This run uses the IHP SG13G2 PDK with a modified .lib file. The gates' delay, capacitance and power values were changed, so the results differ from those of the original IHP SG13G2. The other PDK files (.lef, .gds, wire RC) are unchanged.

===== src/rtl/ro_window_ctrl.sv =====
// ro_window_ctrl: measurement-window controller for an external WIDTH-bit up counter.
// Synchronises a ring-oscillator input, gates its rising edges into the counter for a
// programmed number of clk cycles, then returns the captured count over valid/ready.
// Optional feature macro: RO_WINDOW_OVF_EN (sticky counter-wrap flag reported as o_result_ovf).
module ro_window_ctrl #(
  parameter int unsigned WIDTH       = 8,
  parameter int unsigned WIN_W       = 16,
  parameter int unsigned SYNC_STAGES = 2
) (
  input  logic             i_clk,
  input  logic             i_reset,
  input  logic             i_start,
  input  logic [WIDTH-1:0] i_start_val,
  input  logic [WIN_W-1:0] i_window_len,
  input  logic             i_ro_in,
  output logic [WIDTH-1:0] o_cnt_start,
  output logic             o_cnt_reset,
  output logic             o_cnt_enable,
  input  logic [WIDTH-1:0] i_cnt_value,
  output logic             o_busy,
  output logic             o_result_valid,
  input  logic             i_result_ready,
  output logic [WIDTH-1:0] o_result_count,
  output logic [WIDTH-1:0] o_result_delta,
  output logic             o_result_ovf
);

  typedef enum logic [2:0] {
    S_IDLE   = 3'd0,
    S_LOAD   = 3'd1,
    S_COUNT  = 3'd2,
    S_SETTLE = 3'd3,
    S_DONE   = 3'd4
  } state_t;

  state_t                 r_state;
  state_t                 w_state_nxt;
  logic [SYNC_STAGES-1:0] r_sync;
  logic                   r_sync_d;
  logic                   w_edge_p;
  logic [WIN_W-1:0]       r_win_cnt;
  logic [WIN_W-1:0]       w_win_cnt_nxt;
  logic                   r_settle;
  logic                   w_settle_nxt;
  logic [WIDTH-1:0]       r_cnt_start;
  logic [WIDTH-1:0]       w_cnt_start_nxt;
  logic                   r_cnt_reset;
  logic                   w_cnt_reset_nxt;
  logic                   r_cnt_enable;
  logic                   w_cnt_enable_nxt;
  logic                   r_busy;
  logic                   w_busy_nxt;
  logic                   r_valid;
  logic                   w_valid_nxt;
  logic [WIDTH-1:0]       r_count;
  logic [WIDTH-1:0]       w_count_nxt;
  logic [WIDTH-1:0]       r_delta;
  logic [WIDTH-1:0]       w_delta_nxt;
  logic                   w_capture;

  // Synchroniser chain plus one delay flop for rising-edge detection
  always_ff @(posedge i_clk or negedge i_reset) begin
    if (!i_reset) begin
      r_sync   <= '0;
      r_sync_d <= 1'b0;
    end else begin
      r_sync   <= {r_sync[SYNC_STAGES-2:0], i_ro_in};
      r_sync_d <= r_sync[SYNC_STAGES-1];
    end
  end

  assign w_edge_p = r_sync[SYNC_STAGES-1] & ~r_sync_d;

  // Result fields are captured on the final SETTLE cycle
  assign w_capture = (r_state == S_SETTLE) && r_settle;

  // State and registered-output update
  always_ff @(posedge i_clk or negedge i_reset) begin
    if (!i_reset) begin
      r_state      <= S_IDLE;
      r_win_cnt    <= '0;
      r_settle     <= 1'b0;
      r_cnt_start  <= '0;
      r_cnt_reset  <= 1'b1;
      r_cnt_enable <= 1'b0;
      r_busy       <= 1'b0;
      r_valid      <= 1'b0;
      r_count      <= '0;
      r_delta      <= '0;
    end else begin
      r_state      <= w_state_nxt;
      r_win_cnt    <= w_win_cnt_nxt;
      r_settle     <= w_settle_nxt;
      r_cnt_start  <= w_cnt_start_nxt;
      r_cnt_reset  <= w_cnt_reset_nxt;
      r_cnt_enable <= w_cnt_enable_nxt;
      r_busy       <= w_busy_nxt;
      r_valid      <= w_valid_nxt;
      r_count      <= w_count_nxt;
      r_delta      <= w_delta_nxt;
    end
  end

  // Next-state and next-output decode; outputs are registered so they follow next state
  always_comb begin
    w_state_nxt      = r_state;
    w_win_cnt_nxt    = r_win_cnt;
    w_settle_nxt     = r_settle;
    w_cnt_start_nxt  = r_cnt_start;
    w_cnt_reset_nxt  = 1'b0;
    w_cnt_enable_nxt = 1'b0;
    w_valid_nxt      = r_valid;
    w_count_nxt      = r_count;
    w_delta_nxt      = r_delta;

    unique case (r_state)
      S_IDLE: begin
        if (i_start) begin
          w_cnt_start_nxt = i_start_val;
          w_win_cnt_nxt   = i_window_len;
          w_cnt_reset_nxt = 1'b1;
          w_state_nxt     = S_LOAD;
        end
      end
      S_LOAD: begin
        w_settle_nxt = 1'b0;
        w_state_nxt  = (r_win_cnt == '0) ? S_SETTLE : S_COUNT;
      end
      S_COUNT: begin
        w_cnt_enable_nxt = w_edge_p;
        w_win_cnt_nxt    = r_win_cnt - WIN_W'(1);
        if (r_win_cnt == WIN_W'(1)) begin
          w_state_nxt = S_SETTLE;
        end
      end
      S_SETTLE: begin
        if (r_settle) begin
          w_settle_nxt = 1'b0;
          w_count_nxt  = i_cnt_value;
          w_delta_nxt  = i_cnt_value - r_cnt_start;
          w_valid_nxt  = 1'b1;
          w_state_nxt  = S_DONE;
        end else begin
          w_settle_nxt = 1'b1;
        end
      end
      S_DONE: begin
        if (i_result_ready) begin
          w_valid_nxt = 1'b0;
          w_state_nxt = S_IDLE;
        end
      end
      default: begin
        w_state_nxt = S_IDLE;
      end
    endcase

    w_busy_nxt = (w_state_nxt != S_IDLE);
  end

`ifdef RO_WINDOW_OVF_EN
  logic r_ovf;
  logic r_res_ovf;

  // Sticky wrap flag, cleared on LOAD and captured with the other result fields
  always_ff @(posedge i_clk or negedge i_reset) begin
    if (!i_reset) begin
      r_ovf     <= 1'b0;
      r_res_ovf <= 1'b0;
    end else begin
      if (r_state == S_LOAD) begin
        r_ovf <= 1'b0;
      end else if (r_cnt_enable && (i_cnt_value == '1)) begin
        r_ovf <= 1'b1;
      end
      if (w_capture) begin
        r_res_ovf <= r_ovf;
      end
    end
  end

  assign o_result_ovf = r_res_ovf;
`else
  logic w_capture_unused;

  assign w_capture_unused = w_capture;
  assign o_result_ovf     = 1'b0;
`endif

  assign o_cnt_start    = r_cnt_start;
  assign o_cnt_reset    = r_cnt_reset;
  assign o_cnt_enable   = r_cnt_enable;
  assign o_busy         = r_busy;
  assign o_result_valid = r_valid;
  assign o_result_count = r_count;
  assign o_result_delta = r_delta;

endmodule


===== config.mk =====
export PLATFORM = ihp-sg13g2
export DESIGN_NAME = ro_window_ctrl
export DESIGN_NICKNAME = d
export VERILOG_FILES = /design/src/rtl/ro_window_ctrl.sv
export SDC_FILE = /design/constraint.sdc
export NUM_CORES = 1
export LEC_CHECK = 0
export ABC_AREA = 1
export BUFFER_PORTS_ARGS = -buffer_cell sg13g2_buf_2
export CORE_UTILIZATION = 30
export DETAILED_ROUTE_END_ITERATION = 10
export GPL_ROUTABILITY_DRIVEN = 0
export LIB_FILES = /design/modified/sg13g2_stdcell_typ_1p20V_25C.lib
export SYNTH_ARGS = -nofsm -noshare
export SYNTH_HDL_FRONTEND = slang
export SYNTH_SLANG_ARGS = --single-unit

===== constraint.sdc =====
create_clock -name i_clk -period 2.7 [get_ports i_clk]
set_clock_uncertainty 0.05 [all_clocks]
set_input_delay 0 -clock i_clk [delete_from_list [all_inputs] [get_ports i_clk]]
set_output_delay 0 -clock i_clk [all_outputs]
set_load 0.05 [all_outputs]

===== ihp-sg13g2_excerpts/config.mk =====
# Some lines of ihp-sg13g2/config.mk
# A value set with ?= is a default, which the design's own settings replace.
export DONT_USE_CELLS += \
sg13g2_lgcp_1 \
sg13g2_sighold \
sg13g2_slgcp_1 \
sg13g2_dfrbp_2
export CORE_MARGIN ?= 17.5
export PLACE_DENSITY ?= 0.65
export MIN_ROUTING_LAYER    ?= Metal2
export MAX_ROUTING_LAYER    ?= Metal5

===== ihp-sg13g2_excerpts/tech.lef =====
# Some lines of ihp-sg13g2/lef/sg13g2_tech.lef
LAYER Metal1
  TYPE ROUTING ;
  DIRECTION HORIZONTAL ;
  PITCH 0.42 ;
  WIDTH 0.16 ;
END Metal1
LAYER Metal2
  TYPE ROUTING ;
  DIRECTION VERTICAL ;
  PITCH 0.48 ;
  WIDTH 0.20 ;
END Metal2
LAYER Metal3
  TYPE ROUTING ;
  DIRECTION HORIZONTAL ;
  PITCH 0.42 ;
  WIDTH 0.20 ;
END Metal3
LAYER Metal4
  TYPE ROUTING ;
  DIRECTION VERTICAL ;
  PITCH 0.48 ;
  WIDTH 0.20 ;
END Metal4
LAYER Metal5
  TYPE ROUTING ;
  DIRECTION HORIZONTAL ;
  PITCH 0.42 ;
  WIDTH 0.20 ;
END Metal5
# Some lines of ihp-sg13g2/lef/sg13g2_stdcell.lef
SITE CoreSite
  CLASS CORE ;
  SIZE 0.48 BY 3.78 ;
END CoreSite

===== ihp-sg13g2_excerpts/setRC.tcl =====
# Some lines of ihp-sg13g2/setRC.tcl
# Resistance in kohm and capacitance in pF, per um of wire. Final timing uses extracted values instead.
set_layer_rc -layer Metal2 -resistance 2.53519E-03 -capacitance 1.69121E-04
set_layer_rc -layer Metal3 -resistance 1.54329E-03 -capacitance 1.82832E-04
set_layer_rc -layer Metal4 -resistance 6.31424E-04 -capacitance 1.66454E-04
set_layer_rc -layer Metal5 -resistance 6.84051E-04 -capacitance 8.57431E-05
set_wire_rc -signal -resistance 2.07259E-03 -capacitance 1.73072E-04
set_wire_rc -clock -resistance 2.48603E-03 -capacitance 1.44812E-04

===== ihp-sg13g2_excerpts/modified/cells.lib =====
/* Modified .lib (not the original IHP SG13G2 values) */
/* An excerpt, not the whole library; the values are the modified ones that the flow read. Cells:
   for some kinds of gate, the type with the most total area after synthesis of run 1. It also
   covers part of the worst setup path after layout of run 1. Some of that path's arcs have their
   delay table, with only the index points near the path's slews and loads. Where several tables fit
   an arc's edges, the slowest sets its delay; tables that set no delay on this path are left out.
   The other tables are samples, cut to their first index points. Everything else is left out. */
/* /design/modified/sg13g2_stdcell_typ_1p20V_25C.lib (modified) */
library (sg13g2_stdcell_typ_1p20V_25C) {
  delay_model : table_lookup;
  capacitive_load_unit (1,pf);
  leakage_power_unit : "1pW";
  time_unit : "1ns";
  voltage_unit : "1V";
  nom_voltage : 1.2;
  power_lut_template (POWER_7x7ds1) {
    variable_1 : input_transition_time;
    variable_2 : total_output_net_capacitance;
  }
  lu_table_template (TIMING_DELAY_7x7ds1) {
    variable_1 : input_net_transition;
    variable_2 : total_output_net_capacitance;
  }
  power_lut_template (passive_POWER_7x1ds1) {
    variable_1 : input_transition_time;
  }
  cell (sg13g2_a21oi_1) {
    area : 9.072;
    cell_leakage_power : 66.3967;
    pin (Y) {
      direction : "output";
      function : "!((A1*A2)+B1)";
      max_capacitance : 0.3;
      timing () {
        related_pin : "A1";
        timing_sense : negative_unate;
        timing_type : combinational;
        cell_rise (TIMING_DELAY_7x7ds1) {
          index_1 ("0.0186, 0.0966");
          index_2 ("0.001, 0.0234");
          values ( \
            "0.0501939, 0.191212", \
            "0.0777331, 0.225943" \
          );
        }
      }
      internal_power () {
        related_pin : "B1";
        rise_power (POWER_7x7ds1) {
          index_1 ("0.0186, 0.0966, 0.174");
          index_2 ("0.001, 0.0234");
          values ( \
            "0.00125672, 0.00150747", \
            "0.00122341, 0.00136801", \
            "0.00130971, 0.00132511" \
          );
        }
      }
    }
    pin (A1) {
      direction : "input";
      capacitance : 0.00313448;
    }
    pin (A2) {
      direction : "input";
      capacitance : 0.00317147;
    }
    pin (B1) {
      direction : "input";
      capacitance : 0.00299342;
    }
  }
  cell (sg13g2_buf_1) {
    area : 7.2576;
    cell_leakage_power : 51.849;
    pin (X) {
      direction : "output";
      function : "A";
      max_capacitance : 0.3;
      timing () {
        related_pin : "A";
        timing_sense : positive_unate;
        timing_type : combinational;
        cell_rise (TIMING_DELAY_7x7ds1) {
          index_1 ("0.0186, 0.0966");
          index_2 ("0.001, 0.0234, 0.039");
          values ( \
            "0.0482099, 0.111856, 0.154124", \
            "0.0804851, 0.144751, 0.187089" \
          );
        }
      }
    }
    pin (A) {
      direction : "input";
      capacitance : 0.00244446;
    }
  }
  cell (sg13g2_dfrbpq_1) {
    area : 48.9888;
    cell_leakage_power : 265.468;
    pin (Q) {
      direction : "output";
      function : "IQ";
      max_capacitance : 0.3;
      timing () {
        related_pin : "CLK";
        timing_sense : non_unate;
        timing_type : rising_edge;
        cell_fall (TIMING_DELAY_7x7ds1) {
          index_1 ("0.0186, 0.0966");
          index_2 ("0.001, 0.0234");
          values ( \
            "0.192856, 0.261398", \
            "0.239868, 0.308566" \
          );
        }
      }
    }
    pin (CLK) {
      direction : "input";
      capacitance : 0.00335131;
      internal_power () {
        rise_power (passive_POWER_7x1ds1) {
          index_1 ("0.0186, 0.0966");
          values ( \
            "0.00839557, 0.00810198" \
          );
        }
      }
    }
    pin (D) {
      direction : "input";
      capacitance : 0.00171774;
    }
    pin (RESET_B) {
      direction : "input";
      capacitance : 0.00615486;
    }
    ff (IQ,IQN) {
      clear : "RESET_B'";
      clocked_on : "CLK";
      next_state : "D";
    }
  }
  cell (sg13g2_inv_1) {
    area : 5.4432;
    cell_leakage_power : 28.9815;
    pin (Y) {
      direction : "output";
      function : "!(A)";
      max_capacitance : 0.3;
    }
    pin (A) {
      direction : "input";
      capacitance : 0.00389973;
    }
  }
  cell (sg13g2_inv_2) {
    area : 7.2576;
    pin (Y) {
      direction : "output";
      function : "!(A)";
      max_capacitance : 0.6;
      timing () {
        related_pin : "A";
        timing_sense : negative_unate;
        timing_type : combinational;
        cell_fall (TIMING_DELAY_7x7ds1) {
          index_1 ("0.0186, 0.0966");
          index_2 ("0.001, 0.0468");
          values ( \
            "0.0235318, 0.097467", \
            "0.0465366, 0.159459" \
          );
        }
      }
    }
    pin (A) {
      direction : "input";
      capacitance : 0.00771784;
    }
  }
  cell (sg13g2_mux2_1) {
    area : 18.144;
    cell_leakage_power : 150.267;
    pin (X) {
      direction : "output";
      function : "(!S*A0)+(S*A1)";
      max_capacitance : 0.3;
      timing () {
        related_pin : "A0";
        timing_sense : positive_unate;
        timing_type : combinational;
        cell_rise (TIMING_DELAY_7x7ds1) {
          index_1 ("0.0186, 0.0966");
          index_2 ("0.001, 0.0234, 0.039");
          values ( \
            "0.118199, 0.223855, 0.290267", \
            "0.171331, 0.277485, 0.344041" \
          );
        }
      }
    }
    pin (A0) {
      direction : "input";
      capacitance : 0.00380935;
    }
    pin (A1) {
      direction : "input";
      capacitance : 0.00395192;
    }
    pin (S) {
      direction : "input";
      capacitance : 0.00691892;
    }
  }
  cell (sg13g2_nand2_1) {
    area : 7.2576;
    cell_leakage_power : 56.0595;
    pin (Y) {
      direction : "output";
      function : "!(A*B)";
      max_capacitance : 0.3;
    }
    pin (A) {
      direction : "input";
      capacitance : 0.00308795;
    }
    pin (B) {
      direction : "input";
      capacitance : 0.00318659;
    }
  }
  cell (sg13g2_nand2_2) {
    area : 10.8864;
    pin (Y) {
      direction : "output";
      function : "!(A*B)";
      max_capacitance : 0.6;
      timing () {
        related_pin : "A";
        timing_sense : negative_unate;
        timing_type : combinational;
        cell_fall (TIMING_DELAY_7x7ds1) {
          index_1 ("0.0186, 0.0966, 0.174, 0.3294");
          index_2 ("0.001, 0.0468, 0.078");
          values ( \
            "0.0491334, 0.227422, 0.345123", \
            "0.0861356, 0.300696, 0.419828", \
            "0.107013, 0.364342, 0.490782", \
            "0.135114, 0.464478, 0.612287" \
          );
        }
      }
    }
    pin (A) {
      direction : "input";
      capacitance : 0.00598303;
    }
    pin (B) {
      direction : "input";
      capacitance : 0.00611305;
    }
  }
  cell (sg13g2_nor2_1) {
    area : 7.2576;
    cell_leakage_power : 47.2664;
    pin (Y) {
      direction : "output";
      function : "!(A+B)";
      max_capacitance : 0.3;
      internal_power () {
        related_pin : "B";
        rise_power (POWER_7x7ds1) {
          index_1 ("0.0186, 0.0966");
          index_2 ("0.001, 0.0234");
          values ( \
            "0.00135263, 0.00160562", \
            "0.00130212, 0.00145224" \
          );
        }
      }
    }
    pin (A) {
      direction : "input";
      capacitance : 0.00459143;
    }
    pin (B) {
      direction : "input";
      capacitance : 0.00440778;
    }
  }
  cell (sg13g2_nor3_1) {
    area : 9.072;
    pin (Y) {
      direction : "output";
      function : "!(A+B+C)";
      max_capacitance : 0.3;
      timing () {
        related_pin : "C";
        timing_sense : negative_unate;
        timing_type : combinational;
        cell_rise (TIMING_DELAY_7x7ds1) {
          index_1 ("0.174, 0.3294, 0.6408");
          index_2 ("0.001, 0.0234, 0.039");
          values ( \
            "0.101218, 0.331429, 0.475108", \
            "0.125401, 0.394234, 0.542544", \
            "0.160316, 0.496905, 0.665488" \
          );
        }
      }
    }
    pin (A) {
      direction : "input";
      capacitance : 0.00454658;
    }
    pin (B) {
      direction : "input";
      capacitance : 0.00456361;
    }
    pin (C) {
      direction : "input";
      capacitance : 0.00437713;
    }
  }
  cell (sg13g2_o21ai_1) {
    area : 9.072;
    cell_leakage_power : 68.3856;
    pin (Y) {
      direction : "output";
      function : "!((A1+A2)*B1)";
      max_capacitance : 0.3;
      timing () {
        related_pin : "A2";
        timing_sense : negative_unate;
        timing_type : combinational;
        cell_fall (TIMING_DELAY_7x7ds1) {
          index_1 ("0.0966, 0.174");
          index_2 ("0.001, 0.0234");
          values ( \
            "0.0713248, 0.192365", \
            "0.0858093, 0.225323" \
          );
        }
      }
    }
    pin (A1) {
      direction : "input";
      capacitance : 0.00380985;
    }
    pin (A2) {
      direction : "input";
      capacitance : 0.00377488;
    }
    pin (B1) {
      direction : "input";
      capacitance : 0.00362688;
    }
  }
  cell (sg13g2_tielo) {
    area : 7.2576;
    cell_leakage_power : 49.7493;
    pin (L_LO) {
      direction : "output";
      function : "0";
    }
  }
  cell (sg13g2_xnor2_1) {
    area : 14.5152;
    cell_leakage_power : 91.5405;
    pin (Y) {
      direction : "output";
      function : "!(A^B)";
      max_capacitance : 0.3;
      timing () {
        related_pin : "B";
        timing_sense : positive_unate;
        timing_type : combinational;
        when : "A";
        cell_rise (TIMING_DELAY_7x7ds1) {
          index_1 ("0.0186, 0.0966, 0.174, 0.3294");
          index_2 ("0.001, 0.0234, 0.039");
          values ( \
            "0.109596, 0.217183, 0.286103", \
            "0.161533, 0.271546, 0.341107", \
            "0.195903, 0.307355, 0.37725", \
            "0.244451, 0.359924, 0.429482" \
          );
        }
      }
    }
    pin (A) {
      direction : "input";
      capacitance : 0.00573423;
    }
    pin (B) {
      direction : "input";
      capacitance : 0.00519008;
    }
  }
}

# results with the modified .lib
# == Word-level counts from Yosys, hierarchy flattened ==
# Index checks and enable logic that the tools add are counted.
# classes
n_eq_ne,8
reduce_logical,10
n_bitwise,2
n_addsub,2
mux,16
# ops
cell,count
case mux 16 bit (2 select lines),1
"== test 16 x 1 -> 1 bit, second input constant",1
logical NOT 16 bit,1
two-way mux 16 bit,1
"subtractor 16 x 1 -> 16 bit, second input constant",1
case mux 3 bit (5 select lines),1
two-way mux 3 bit,4
subtractor 8 bit,1
two-way mux 1 bit,7
"== test 3 x 2 -> 1 bit, second input constant",2
"!= test 2 bit, second input constant",3
AND reduction 2 bit,3
nonzero test 2 bit,3
case mux 1 bit (2 select lines),2
"== test 3 x 1 -> 1 bit, second input constant",1
"== test 3 bit, second input constant",1
logical NOT 3 bit,1
AND reduction 3 bit,1
nonzero test 3 bit,1
bitwise AND 1 bit,1
NOT 1 bit,1
# totals
output_inout_bits,29
reg_bits,51
word_cells,50

# == Longest topological paths before layout ==
# Gate-level depths: netlist of run 1.
# logic_depth
depth_word,4
depth_mapped,12
depth_no_buf,12

# == Worst setup path before layout of run 1 ==
# OpenSTA, ideal clock, no wires.
# synth_timing
path_type,flip-flop to flip-flop
startpoint,reg r_cnt_start[0] (netlist: o_cnt_start[0])
endpoint,reg r_delta[7] (netlist: o_result_delta[7])
t_arrival_ns,1.649
setup_slack_ns,0.843
period_less_slack_ns,1.857
path_stages_with_launch,13
required_time_ns,2.492
cell_sequence,dfrbpq_1 inv_1 nor2_1 o21ai_1 a21oi_1 o21ai_1 a21oi_1 nor2b_1 nor2b_1 nor2b_1 nor3_1 nor2_1 a21oi_1
# synth_between
elab_chain_len,1
# synth_rtl
item,line_no,text
from (decl),45,logic [WIDTH-1:0] r_cnt_start;
from (signal assigned),94,r_cnt_start <= w_cnt_start_nxt;
subtractor 8 bit,140,w_delta_nxt = i_cnt_value - r_cnt_start;
to (signal assigned),100,r_delta <= w_delta_nxt;
to (decl),57,logic [WIDTH-1:0] r_delta;
# No other way between the ends.
# A chain may end at the register's enable or synchronous reset.

# == Worst setup path in the final report of run 1 ==
# layout_timing
startpoint,reg r_win_cnt[1]
endpoint,reg r_win_cnt[15]
# layout_between
elab_chain_len,2
# layout_rtl
item,line_no,text
from (decl),41,logic [WIN_W-1:0] r_win_cnt;
from (signal assigned),92,r_win_cnt <= w_win_cnt_nxt;
subtractor 16 x 1 -> 16 bit,131,w_win_cnt_nxt = r_win_cnt - WIN_W'(1);
case mux 16 bit (2 select lines),116,unique case (r_state)
# No other way between the ends.

# == The excerpt's cells in the synthesized netlist of run 1 ==
# synth_cell_usage
cell_type,count,total_area_um2
dfrbpq_1,51,2498.4
nor2_1,48,348.4
a21oi_1,32,290.3
inv_1,37,201.4
xnor2_1,13,188.7
mux2_1,10,181.4
o21ai_1,17,154.2
buf_1,9,65.3
nor3_1,7,63.5
nand2_1,8,58.1
nand2_2,4,43.5
inv_2,1,7.3
tielo,1,7.3
types not in the excerpt (12),32,357.1
all cells,270,4464.9

# == Cell delays on the worst setup path of the routed design of run 1 ==
# Loads are pin plus wire capacitance. Wire resistance can move a delay away from a plain table lookup.
# layout_launch
path_type,flip-flop to flip-flop
launch_clock_arrival_ns,0.2372
# layout_arcs
cell_type,arc,edges,wire_delay_in_ns,input_slew_ns,fanout,load_pF,arc_delay_ns
dfrbpq_1,CLK to Q,rise to fall,0.0000,0.0536,4,0.0228,0.2806
nor2_2,A to Y,fall to rise,0.0001,0.0959,2,0.0127,0.1062
nand2_2,A to Y,rise to fall,0.0001,0.0805,2,0.0138,0.1363
nor2_2,B to Y,fall to rise,0.0001,0.1070,2,0.0108,0.0943
nand2_2,A to Y,rise to fall,0.0001,0.0771,3,0.0186,0.1556
nor2b_2,A to Y,fall to rise,0.0001,0.1366,1,0.0088,0.0886
inv_2,A to Y,rise to fall,0.0001,0.0746,3,0.0185,0.0789
nor3_2,C to Y,fall to rise,0.0002,0.0588,4,0.0193,0.1493
nand2_2,A to Y,rise to fall,0.0003,0.1641,4,0.0223,0.2212
nor3_1,C to Y,fall to rise,0.0003,0.1749,1,0.0060,0.1530
xnor2_1,B to Y,rise to rise,0.0000,0.1380,1,0.0047,0.1981
o21ai_1,A2 to Y,rise to fall,0.0000,0.1407,1,0.0034,0.0935
# layout_capture
t_arrival_ns,1.9942
required_time_ns,2.7286
setup_slack_ns,0.7345

# results with the modified .lib
==> results_dict.tcl, run 1 <==
set metrics [dict create \
    synth_area_um2 4470 \
    areaGrowthSynthToFinish_pct 29.5 \
    wire_per_inst_um 23.4 \
    routed_wl_mm 9.07 \
    maxCapViolCount 0 \
    grt_pass1_vias 2215 \
    grt_pass1_wl_mm 14.0 \
    irDropWorstVdd_uv 6740 \
    antenna_cells 0 \
    clk_latency_ns 0.24 \
    p_switching_mw 1.18 \
    status "finished, final reports clean" \
    p_seq_frac 0.470 \
    cts_root_buf "buf_4" \
    ys_ff_latch 51 \
    clock_power_share 0.109 \
    fin_crit_ns 1.97 \
    p_int_mw 1.55 \
    fp.dieW_um 157 \
    cp_slowest_cell "dfrbpq_1" \
    crit_chain "nor2_2 > nand2_2 > nor2_2 > nand2_2 > nor2b_2 > inv_2 > nor3_2 > nand2_2 > nor3_1 > xnor2_1 > o21ai_1" \
    clk_pin_slew_ns 0.06 \
    finish.net_count 422 \
    grt_overflow 0 \
    worstPathRequired_ns 2.73 \
    antenna_found_initial 0 \
    cp.arrival_ns 1.99 \
    avgSynthCellArea_um2 16.5 \
    swShare 0.433 \
    p_per_area_nw_per_um2 472 \
    critPathKind "reg -> reg" \
    critical-path-max-stage-delay_ns 0.28 \
    cts_max_level 3 \
    cts_tree "built" \
    final.setup.tns_ns 0 \
    setup_viol 0 \
    combPwrFrac 0.421 \
    cp.buffers_inverters 1 \
    total_power_mw 2.73 \
    finalHoldViolCount 0 \
    clockBufferDepth 2 \
    tightestPinTransition_ns 0.413 \
    critPathTopFamily "simple AND/OR/NAND/NOR gates" \
    maxSlewViolCount 0 \
    core-area_um2 14200 \
    track_usage 0.0508 \
    drt_iter0_drc 95 \
    synth_top_area_frac 0.560 \
    end_kind "flop" \
    fmax_mhz 509 \
    die_area_um2 24600 \
    ys_warn_count 1 \
    cts.sinks 51 \
    viasPerCell 5.47 \
    synth_nets 307 \
    portBuffers 64 \
    die_h_um 157 \
    ant_nets 0 \
    yosysSeqAreaShare 0.560 \
    placementRows 31 \
    tapCellCount 0 \
    synthTopCellsByArea "dfrbpq_1 56%, nor2_1 7.8%, a21oi_1 6.5%, inv_1 4.5%, xnor2_1 4.2%" \
    synth_cells 270 \
    via_count 2123 \
    grt_max_degree 9 \
    worst-path-max-fanout 4 \
    relSlewSlack 0.835 \
    fin_crit_sh 0.728 \
    cp-start-kind "flop" \
    rsz0062_at_grt "false" \
    hold_class "in -> reg" \
    dr.pass1.iters 4 \
    ys_types 25 \
    ios 66 \
    yosysTopAreaCell "dfrbpq_1" \
    start_util 0.314 \
    numCtsBuffers 9 \
    post-cts-setup-buffer-count 0 \
    power_leakage_nw 454 \
    drc_errors 0 \
    drv_fanout 0 \
    hpwl_mm 6.90 \
    cp_common_cell "nand2_2" \
    drive_gt1_frac 0.211 \
]
[tightest hold or removal path: cells and delay by family]
family	cells	cell delay, ns
buf+inv	2	0.10
compound gates	1	0.06
simple gates	2	0.11
[metal layers]
layer / routed length [µm] / share of wire / track usage / vias to the layer above
Metal4: 54 / 0.0060 / 0 / 0
Metal1: - / - / - / 1158
Metal5: 0 / 0 / 0 / -
Metal2: 4400 / 0.48 / 0.112 / 947
Metal3: 4620 / 0.51 / 0.0929 / 18
[synth_stat cells, drive strengths merged]
master and count:
nand3 3, a221oi 1, a21oi 32, dfrbpq 51, tielo 1, xor2 4
xnor2 13, mux2 10, nand4 1, buf 9, a22oi 10, nand2b 1
inv 38, nand3b 1, nor2 50, o21ai 17, nand2 12, nor3 8
nor4 1, nor2b 7
[placed cells by master, fill, tap and decap left out, drive strengths merged]
cell         count
o21ai           17
buf             90
xor2             4
nand4            1
xnor2           13
nand2b           1
nand3            3
nand2           12
tielo            1
dlygate4sd3     32
inv             43
a221oi           1
nor4             1
nor2            50
mux2            10
a22oi           10
nand3b           1
dfrbpq          51
a21oi           32
nor2b            7
nor3             8
[final timing paths]
path                                        from           endpoint  slack [ns]  cells after the start
worst max-delay path                r_win_cnt[1]      r_win_cnt[15]        0.73                     11
worst min-delay path            i_window_len[11]      r_win_cnt[11]        0.03                      5
worst max register to register      r_win_cnt[1]      r_win_cnt[15]        0.73                     11
worst min register to register         r_sync[0]          r_sync[1]        0.21                      0
max in group asynchronous                i_reset      r_win_cnt[15]        1.48                      5
min in group asynchronous                i_reset  o_result_count[5]        0.28                      2
[power by group through the flow]
| stage | Clock (mW) | Combinational [mW] | Sequential [mW] |
|---|---|---|---|
| after floorplan | 0 | 0.538 | 1.55 |
| after global placement | 0 | 1.11 | 1.29 |
| after detailed placement | 0 | 1.12 | 1.29 |
| after CTS | 0.310 | 1.15 | 1.28 |
| after global routing | 0.339 | 1.26 | 1.31 |
| final | 0.298 | 1.15 | 1.28 |
[sequential cells by signal, indices dropped and copies added, names as in the netlist]
register,cells
r_state,3
o_busy,1
o_result_count,8
o_cnt_start,8
o_cnt_reset,1
r_settle,1
r_sync_d,1
o_result_valid,1
r_win_cnt,16
r_sync,2
o_cnt_enable,1
o_result_delta,8
[metrics by stage]
step / setup WS (ns) / hold WS (ns) / cells / utilization / cell area [µm²]
floorplan: 0.843 / -0.00971 / 270 / - / 4470
global placement: 0.813 / 0.0535 / 342 / 0.359 / 5100
detailed placement: 0.764 / 0.0540 / 342 / 0.359 / 5100
CTS: 0.744 / 0.00270 / 386 / 0.404 / 5750
global route: 0.582 / 0.0120 / 388 / 0.406 / 5780
finish: 0.734 / 0.0258 / 388 / 0.406 / 5780
[cell families (layout without fill, tap and decap cells)]
| family | Yosys count | count (layout) | synth area share |
|---|---|---|---|
| and+or+nand+nor | 84 | 84 | 0.154 |
| AOI/OAI and AO/OA | 60 | 60 | 0.127 |
| DFF | 51 | 51 | 0.560 |
| buffers and inverters | 47 | 165 | 0.0614 |
| xor gates and xnor gates | 17 | 17 | 0.0553 |
| muxes | 10 | 10 | 0.0406 |
| other | 1 | 1 | 0.00163 |
[layout make-up]
type / instances / area (µm²)
flip-flops and latches: 51 / 2500
tie cells: 1 / 7.26
clock inverters: 5 / 27.2
repair buffers: 113 / 1230
multi-input cells: 171 / 1690
fillers: 894 / 8450
inverters: 38 / 209
clock buffers: 9 / 131
[what timing repair did]
item	4_1_cts	5_1_grt
hold endpoints to repair	32	2
hold buffers	30	2
gates resized for setup	0	0
Note: power is estimated with default switching activity, not from simulation.
==> run 2: changes to the inputs <==
--- a/config.mk
+++ b/config.mk
@@ -5,7 +5,7 @@
 export SDC_FILE = /design/constraint.sdc
 export NUM_CORES = 1
 export LEC_CHECK = 0
-export ABC_AREA = 1
+export ABC_AREA = 0
 export BUFFER_PORTS_ARGS = -buffer_cell sg13g2_buf_2
 export CORE_UTILIZATION = 30
 export DETAILED_ROUTE_END_ITERATION = 10
==> constraint.sdc (replaced) <==
create_clock -name i_clk -period 2 [get_ports i_clk]
set_clock_uncertainty 0.05 [all_clocks]
set_input_delay 0 -clock i_clk [delete_from_list [all_inputs] [get_ports i_clk]]
set_output_delay 0 -clock i_clk [all_outputs]
set_load 0.05 [all_outputs]
# results with the modified .lib
==> run 2 against run 1 <==
  * Combinational power shrank 77%
  * Maximum frequency grew 6.3%
  * Final cell count increased by 0.26%
  * Sequential share of layout area is 1.1 points lower
  * Non-clock buffer count grew 9
  * Setup slack worse by 0.58 ns
  * Clock-buffer cell count stayed put
  * Critical path depth fell by 3
  * Critical path type unchanged
  * Largest cell class unchanged
  * Largest power group unchanged
==> results_dict.tcl, run 2 <==
set metrics [dict create \
    drt_iter0_drc 143 \
    final_cell_mix "66 x buf_2, 51 x dfrbpq_1, 28 x dlygate4sd3_1" \
    antenna_cells 0 \
    synth_area_um2 4620 \
    power_leakage_nw 483 \
    final_common_cell "buf_2" \
    final.setup.tns_ns 0 \
    tapCellCount 0 \
    critical-path-max-stage-delay_ns 0.28 \
    cts.sinks 51 \
    critPathKind "reg -> reg" \
    ant_nets 0 \
    yosysSeqAreaShare 0.541 \
    die_h_um 159 \
    dr.pass1.iters 4 \
    dp_cells 347 \
    largest_reg_flops 16 \
    status "finished, final reports clean" \
    die_area_um2 25300 \
    hold_class "in -> reg" \
    tightestPinTransition_ns 0.326 \
    routed_wl_mm 9.43 \
    ios 66 \
    max_flop_register "r_win_cnt" \
    final_util 0.398 \
    setup_slack_ns 0.152 \
    synthTopCellsByArea "dfrbpq_1 54%, mux2_1 5.9%, o21ai_1 4.7%, nand2_1 3.8%, a221oi_1 3.5%" \
    cts_tree "built" \
    worst-path-max-fanout 5 \
    clk_latency_ns 0.23 \
    antenna_found_initial 0 \
    core-area_um2 14900 \
    crit_chain "or2_2 > nand3b_1 > buf_1 > nor2_2 > and2_2 > nand2_2 > nand3_1 > nand3_1" \
    cp_slowest_cell "or2_2" \
    grt_overflow 0 \
    yosys-top-cells-count "51 x dfrbpq_1, 24 x nand2_1, 24 x o21ai_1" \
    numCtsBuffers 9 \
    fin_crit_ns 1.85 \
    post-cts-setup-buffer-count 0 \
    cp-start-kind "flop" \
    synth_top_flop_cell "dfrbpq_1" \
    finish.net_count 423 \
    critPathTopFamily "simple AND/OR/NAND/NOR gates" \
    synth_cells 263 \
    hpwl_mm 7.39 \
    drv_fanout 0 \
    grt_max_degree 9 \
    irDropWorstVdd_uv 3070 \
    clk_pin_slew_ns 0.06 \
    grt_pass1_wl_mm 15.0 \
    relSlewSlack 0.870 \
    fp.dieW_um 159 \
    ys_warn_count 1 \
    p_per_area_nw_per_um2 313 \
    areaGrowthSynthToFinish_pct 28.6 \
    avgSynthCellArea_um2 17.6 \
    end_kind "flop" \
    synth_nets 300 \
    finalHoldViolCount 0 \
    cp.buffers_inverters 1 \
    final_cells 389 \
    wire_per_inst_um 24.2 \
    drc_errors 0 \
    setup_viol 0 \
    cts_root_buf "buf_4" \
    grt_pass1_vias 2378 \
    ys_types 34 \
    portBuffers 64 \
    synth_top_area_frac 0.541 \
    clockBufferDepth 2 \
    maxCapViolCount 0 \
    ys_ff_latch 51 \
    drive_gt1_frac 0.224 \
    cts_max_level 3 \
    worstPathRequired_ns 2.00 \
    hold_ws_ns 0.0103 \
    maxSlewViolCount 0 \
    via_count 2264 \
    yosysTopAreaCell "dfrbpq_1" \
    track_usage 0.0517 \
    fin_crit_sh 0.924 \
    placementRows 32 \
    fillers 953 \
    pre_cts_ws_ns 0.199 \
    viasPerCell 5.82 \
    cp_common_cell "nand3_1" \
    rsz0062_at_grt "false" \
    cp.arrival_ns 1.85 \
    fmax_mhz 541 \
    start_util 0.309 \
    synth_most_common_cell "dfrbpq_1" \
]
==> run 2: changes by cell type after synthesis, sizes merged, moves of 5 or more <==
cell,change
a221oi,+10
xnor2,-6
nor2b,+6
nand2b,+9
o21ai,+7
inv,-20
a22oi,-7
mux2,+5
nor2,-32
nand2,+15
a21oi,-15
==> run 2: stage by stage <==
| step | cell area [µm²] | power (mW) |
|---|---|---|
| final | 5940 | 1.86 |
| after global routing | 5940 | 1.96 |
| after CTS | 5900 | 1.87 |
| after detailed placement | 5320 | 1.44 |
| after global placement | 5320 | 1.43 |
| after floorplan | 4620 | 1.34 |
==> run 2: per-layer routing <==
layer	GRT usage	share of wire	wire length (µm)	up-vias
Metal5	0	0	0	-
Metal4	0	0.010	97	0
Metal3	0.0864	0.48	4530	25
Metal2	0.125	0.51	4800	1036
Metal1	-	-	-	1203
==> run 2: what timing repair did <==
item,4_1_cts,5_1_grt
hold buffers,26,2
gates resized for setup,0,1
endpoints found under the setup margin,0,2
endpoints found under the hold margin,27,2
==> run 2: area by class of cell <==
| type | instances | area, µm² | area share |
|---|---|---|---|
| Timing Repair Buffer | 122 | 1270 | 0.214 |
| Tie cell | 1 | 7.26 | 0.00122 |
| Multi-Input combinational cell | 183 | 1900 | 0.320 |
| Sequential cell | 51 | 2500 | 0.421 |
| Inverter | 18 | 103 | 0.0174 |
| Clock inverter | 5 | 27.2 | 0.00458 |
| Clock buffer | 9 | 131 | 0.0220 |
==> run 2: final timing paths <==
kind	start	endpoint	slack [ns]	cells past startpoint
setup / recovery	r_win_cnt[3]	r_win_cnt[13]	0.15	8
hold / removal	i_window_len[11]	r_win_cnt[11]	0.01	4
setup reg to reg	r_win_cnt[3]	r_win_cnt[13]	0.15	8
hold reg to reg	r_sync[0]	r_sync[1]	0.20	0
max in group asynchronous	i_reset	o_cnt_start[5]	0.98	4
min in group asynchronous	i_reset	o_result_delta[0]	0.32	2
==> run 2: where the power goes <==
part / switching, mW / total, mW / internal (mW)
sequential: 0.0770 / 1.20 / 1.12
combinational: 0.148 / 0.260 / 0.111
clock: 0.258 / 0.402 / 0.144
==> run 2: worst reg2reg max path, delay by kind of cell, from the launching register on <==
family,cells,stage delay [ns]
AND/OR/NAND/NOR,7,1.23
buffers and inverters,1,0.13
flip-flops,1,0.26
==> run 2: cells by family (layout without fill, tap and decap cells) <==
group           count (synthesis)  in the layout  share of synthesized area
mux                            15             15                     0.0589
buf+inv                        28            154                     0.0468
compound gates                 57             57                      0.128
xor+xnor                       11             11                     0.0346
other cells                     1              1                    0.00157
simple gates                  100            100                      0.189
flops                          51             51                      0.541
==> run 3: changes to the inputs <==
--- a/config.mk
+++ b/config.mk
@@ -11,6 +11,7 @@
 export DETAILED_ROUTE_END_ITERATION = 10
 export GPL_ROUTABILITY_DRIVEN = 0
 export LIB_FILES = /design/modified/sg13g2_stdcell_typ_1p20V_25C.lib
+export MAX_ROUTING_LAYER = Metal4
 export SYNTH_ARGS = -nofsm -noshare
 export SYNTH_HDL_FRONTEND = slang
 export SYNTH_SLANG_ARGS = --single-unit
# results with the modified .lib
==> run 3 against run 2 <==
  * Power is essentially flat
  * Hold slack is essentially flat
  * Clock power about the same
  * Final cell count fell by 0.26%
  * Wire length is 0.12% lower
  * Setup slack improved by 0.0070 ns
  * Critical path depth is the same
  * Sequential cell count unchanged
  * First-iteration DRC count grew 7.0%
  * Final area down 0.24%
  * Maximum frequency increased by 0.38%
  * Largest power group unchanged
  * Highest routed layer unchanged
==> results_dict.tcl, run 3 (synthesized netlist as in run 2, its figures left out) <==
set metrics [dict create \
    fin_crit_sh 0.921 \
    pre_cts_ws_ns 0.199 \
    crit_chain "or2_2 > nand3b_1 > buf_1 > nor2_2 > and2_2 > nand2_2 > nand3_1 > nand3_1" \
    clk_latency_ns 0.23 \
    routed_wl_mm 9.42 \
    ios 66 \
    worstSetupStartpoint "r_win_cnt[3]" \
    cp_slowest_cell "or2_2" \
    hold_class "in -> reg" \
    routed-wl-metal3_mm 4.52 \
    hpwl_mm 7.39 \
    largest_reg_flops 16 \
    power_leakage_nw 483 \
    p_seq_frac 0.644 \
    rsz0062_at_grt "false" \
    wire_per_inst_um 24.3 \
    cts_tree "built" \
    final_cell_mix "66 x buf_2, 50 x dfrbpq_1, 27 x dlygate4sd3_1" \
    portBuffers 64 \
    swShare 0.261 \
    relSlewSlack 0.871 \
    maxSlewViolCount 0 \
    clk_pin_slew_ns 0.06 \
    worst-path-max-fanout 5 \
    fin_crit_ns 1.84 \
    start_util 0.309 \
    ant_nets 0 \
    cts_root_buf "buf_4" \
    final_common_cell "buf_2" \
    numCtsBuffers 9 \
    fmax_mhz 543 \
    rr_startpoint "r_win_cnt[3]" \
    antenna_found_initial 0 \
    clockBufferDepth 2 \
    setup_slack_ns 0.159 \
    track_usage 0.0716 \
    max_flop_register "r_win_cnt" \
    die_h_um 159 \
    dr.pass1.iters 4 \
    drv_fanout 0 \
    grt_overflow 0 \
    antenna_cells 0 \
    p_per_area_nw_per_um2 314 \
    cts_max_level 3 \
    critPathKind "reg -> reg" \
    top_layer "Metal4" \
    drt_iter0_drc 153 \
    cp.arrival_ns 1.85 \
    critical-path-max-stage-delay_ns 0.28 \
    cp.buffers_inverters 1 \
    tightestPinTransition_ns 0.324 \
    via_count 2256 \
    combPwrFrac 0.139 \
    irDropWorstVdd_uv 3080 \
    viasPerCell 5.81 \
    die_area_um2 25300 \
    drc_errors 0 \
    grt_pass1_wl_mm 15.1 \
    setup_viol 0 \
    clock_power_share 0.217 \
    tapCellCount 0 \
    min_from "i_window_len[11]" \
    cts.sinks 51 \
    route.metal4.wl_um 152 \
    p_switching_mw 0.484 \
    areaGrowthSynthToFinish_pct 28.3 \
    worstPathRequired_ns 2.00 \
    cp-start-kind "flop" \
    status "finished, final reports clean" \
    metal2_length_mm 4.74 \
    critPathTopFamily "simple AND/OR/NAND/NOR gates" \
    drive_gt1_frac 0.227 \
    finalHoldViolCount 0 \
    fp.dieW_um 159 \
    hold_ws_ns 0.0102 \
    core-area_um2 14900 \
    grt_max_degree 9 \
    maxCapViolCount 0 \
    grt_pass1_vias 2393 \
    final.setup.tns_ns 0 \
    finish.net_count 422 \
    placementRows 32 \
    cp_common_cell "nand3_1" \
    p_int_mw 1.37 \
    end_kind "flop" \
]
[run 3: cell count changes in the layout (fill, tap and decap cells not counted), sizes merged]
cell         before  now
dlygate4sd3      28   27
[run 3: layout make-up]
cell class | instances | area (µm²)
clock buffers | 9 | 131
clock inverters | 5 | 27.2
fillers | 956 | 9000
inverters | 18 | 103
multi-input cells | 183 | 1900
flip-flops and latches | 51 | 2500
tie cells | 1 | 7.26
repair buffers | 121 | 1260
[run 3: repair_timing]
action / 4_1_cts / 5_1_grt
setup endpoints to repair: 0 / 2
endpoints found under the hold margin: 27 / 1
hold buffers: 26 / 1
setup buffers: 0 / 0
resized for setup: 0 / 2
[run 3: path summary, 6_finish.rpt]
check	cells past startpoint	slack, ns	end
max	8	0.16	r_win_cnt[13]
min	4	0.01	r_win_cnt[11]
max reg2reg	8	0.16	r_win_cnt[13]
min reg2reg	0	0.20	r_sync[1]
max in group asynchronous	4	0.98	o_cnt_start[5]
min in group asynchronous	2	0.32	o_result_delta[0]
[run 3: per-layer routing]
metal | GRT usage | vias to the layer above
Metal3 | 0.0862 | 37
Metal4 | 0 | 0
Metal5 | - | -
Metal1 | - | 1199
Metal2 | 0.124 | 1020
[run 3: per-stage QoR]
step	cell area, µm²	util	std cells	total power, mW
5_1_grt	5930	0.397	388	1.95
2_1_floorplan	4620	-	263	1.34
3_3_place_gp	5320	0.357	347	1.43
3_5_place_dp	5320	0.357	347	1.44
6_report	5930	0.397	388	1.86
4_1_cts	5900	0.396	387	1.87
[run 3: power by group through the flow]
stage	combinational (mW)	sequential [mW]	clock, mW
floorplan	0.124	1.22	0
global placement	0.225	1.21	0
detailed placement	0.229	1.21	0
CTS	0.258	1.20	0.417
global route	0.290	1.21	0.456
finish	0.258	1.20	0.403
[run 3: worst reg2reg max path: cells and delay by family, from the launching register on]
family	cells	stage delay, ns
simple gates	7	1.22
buf+inv	1	0.13
flops	1	0.26
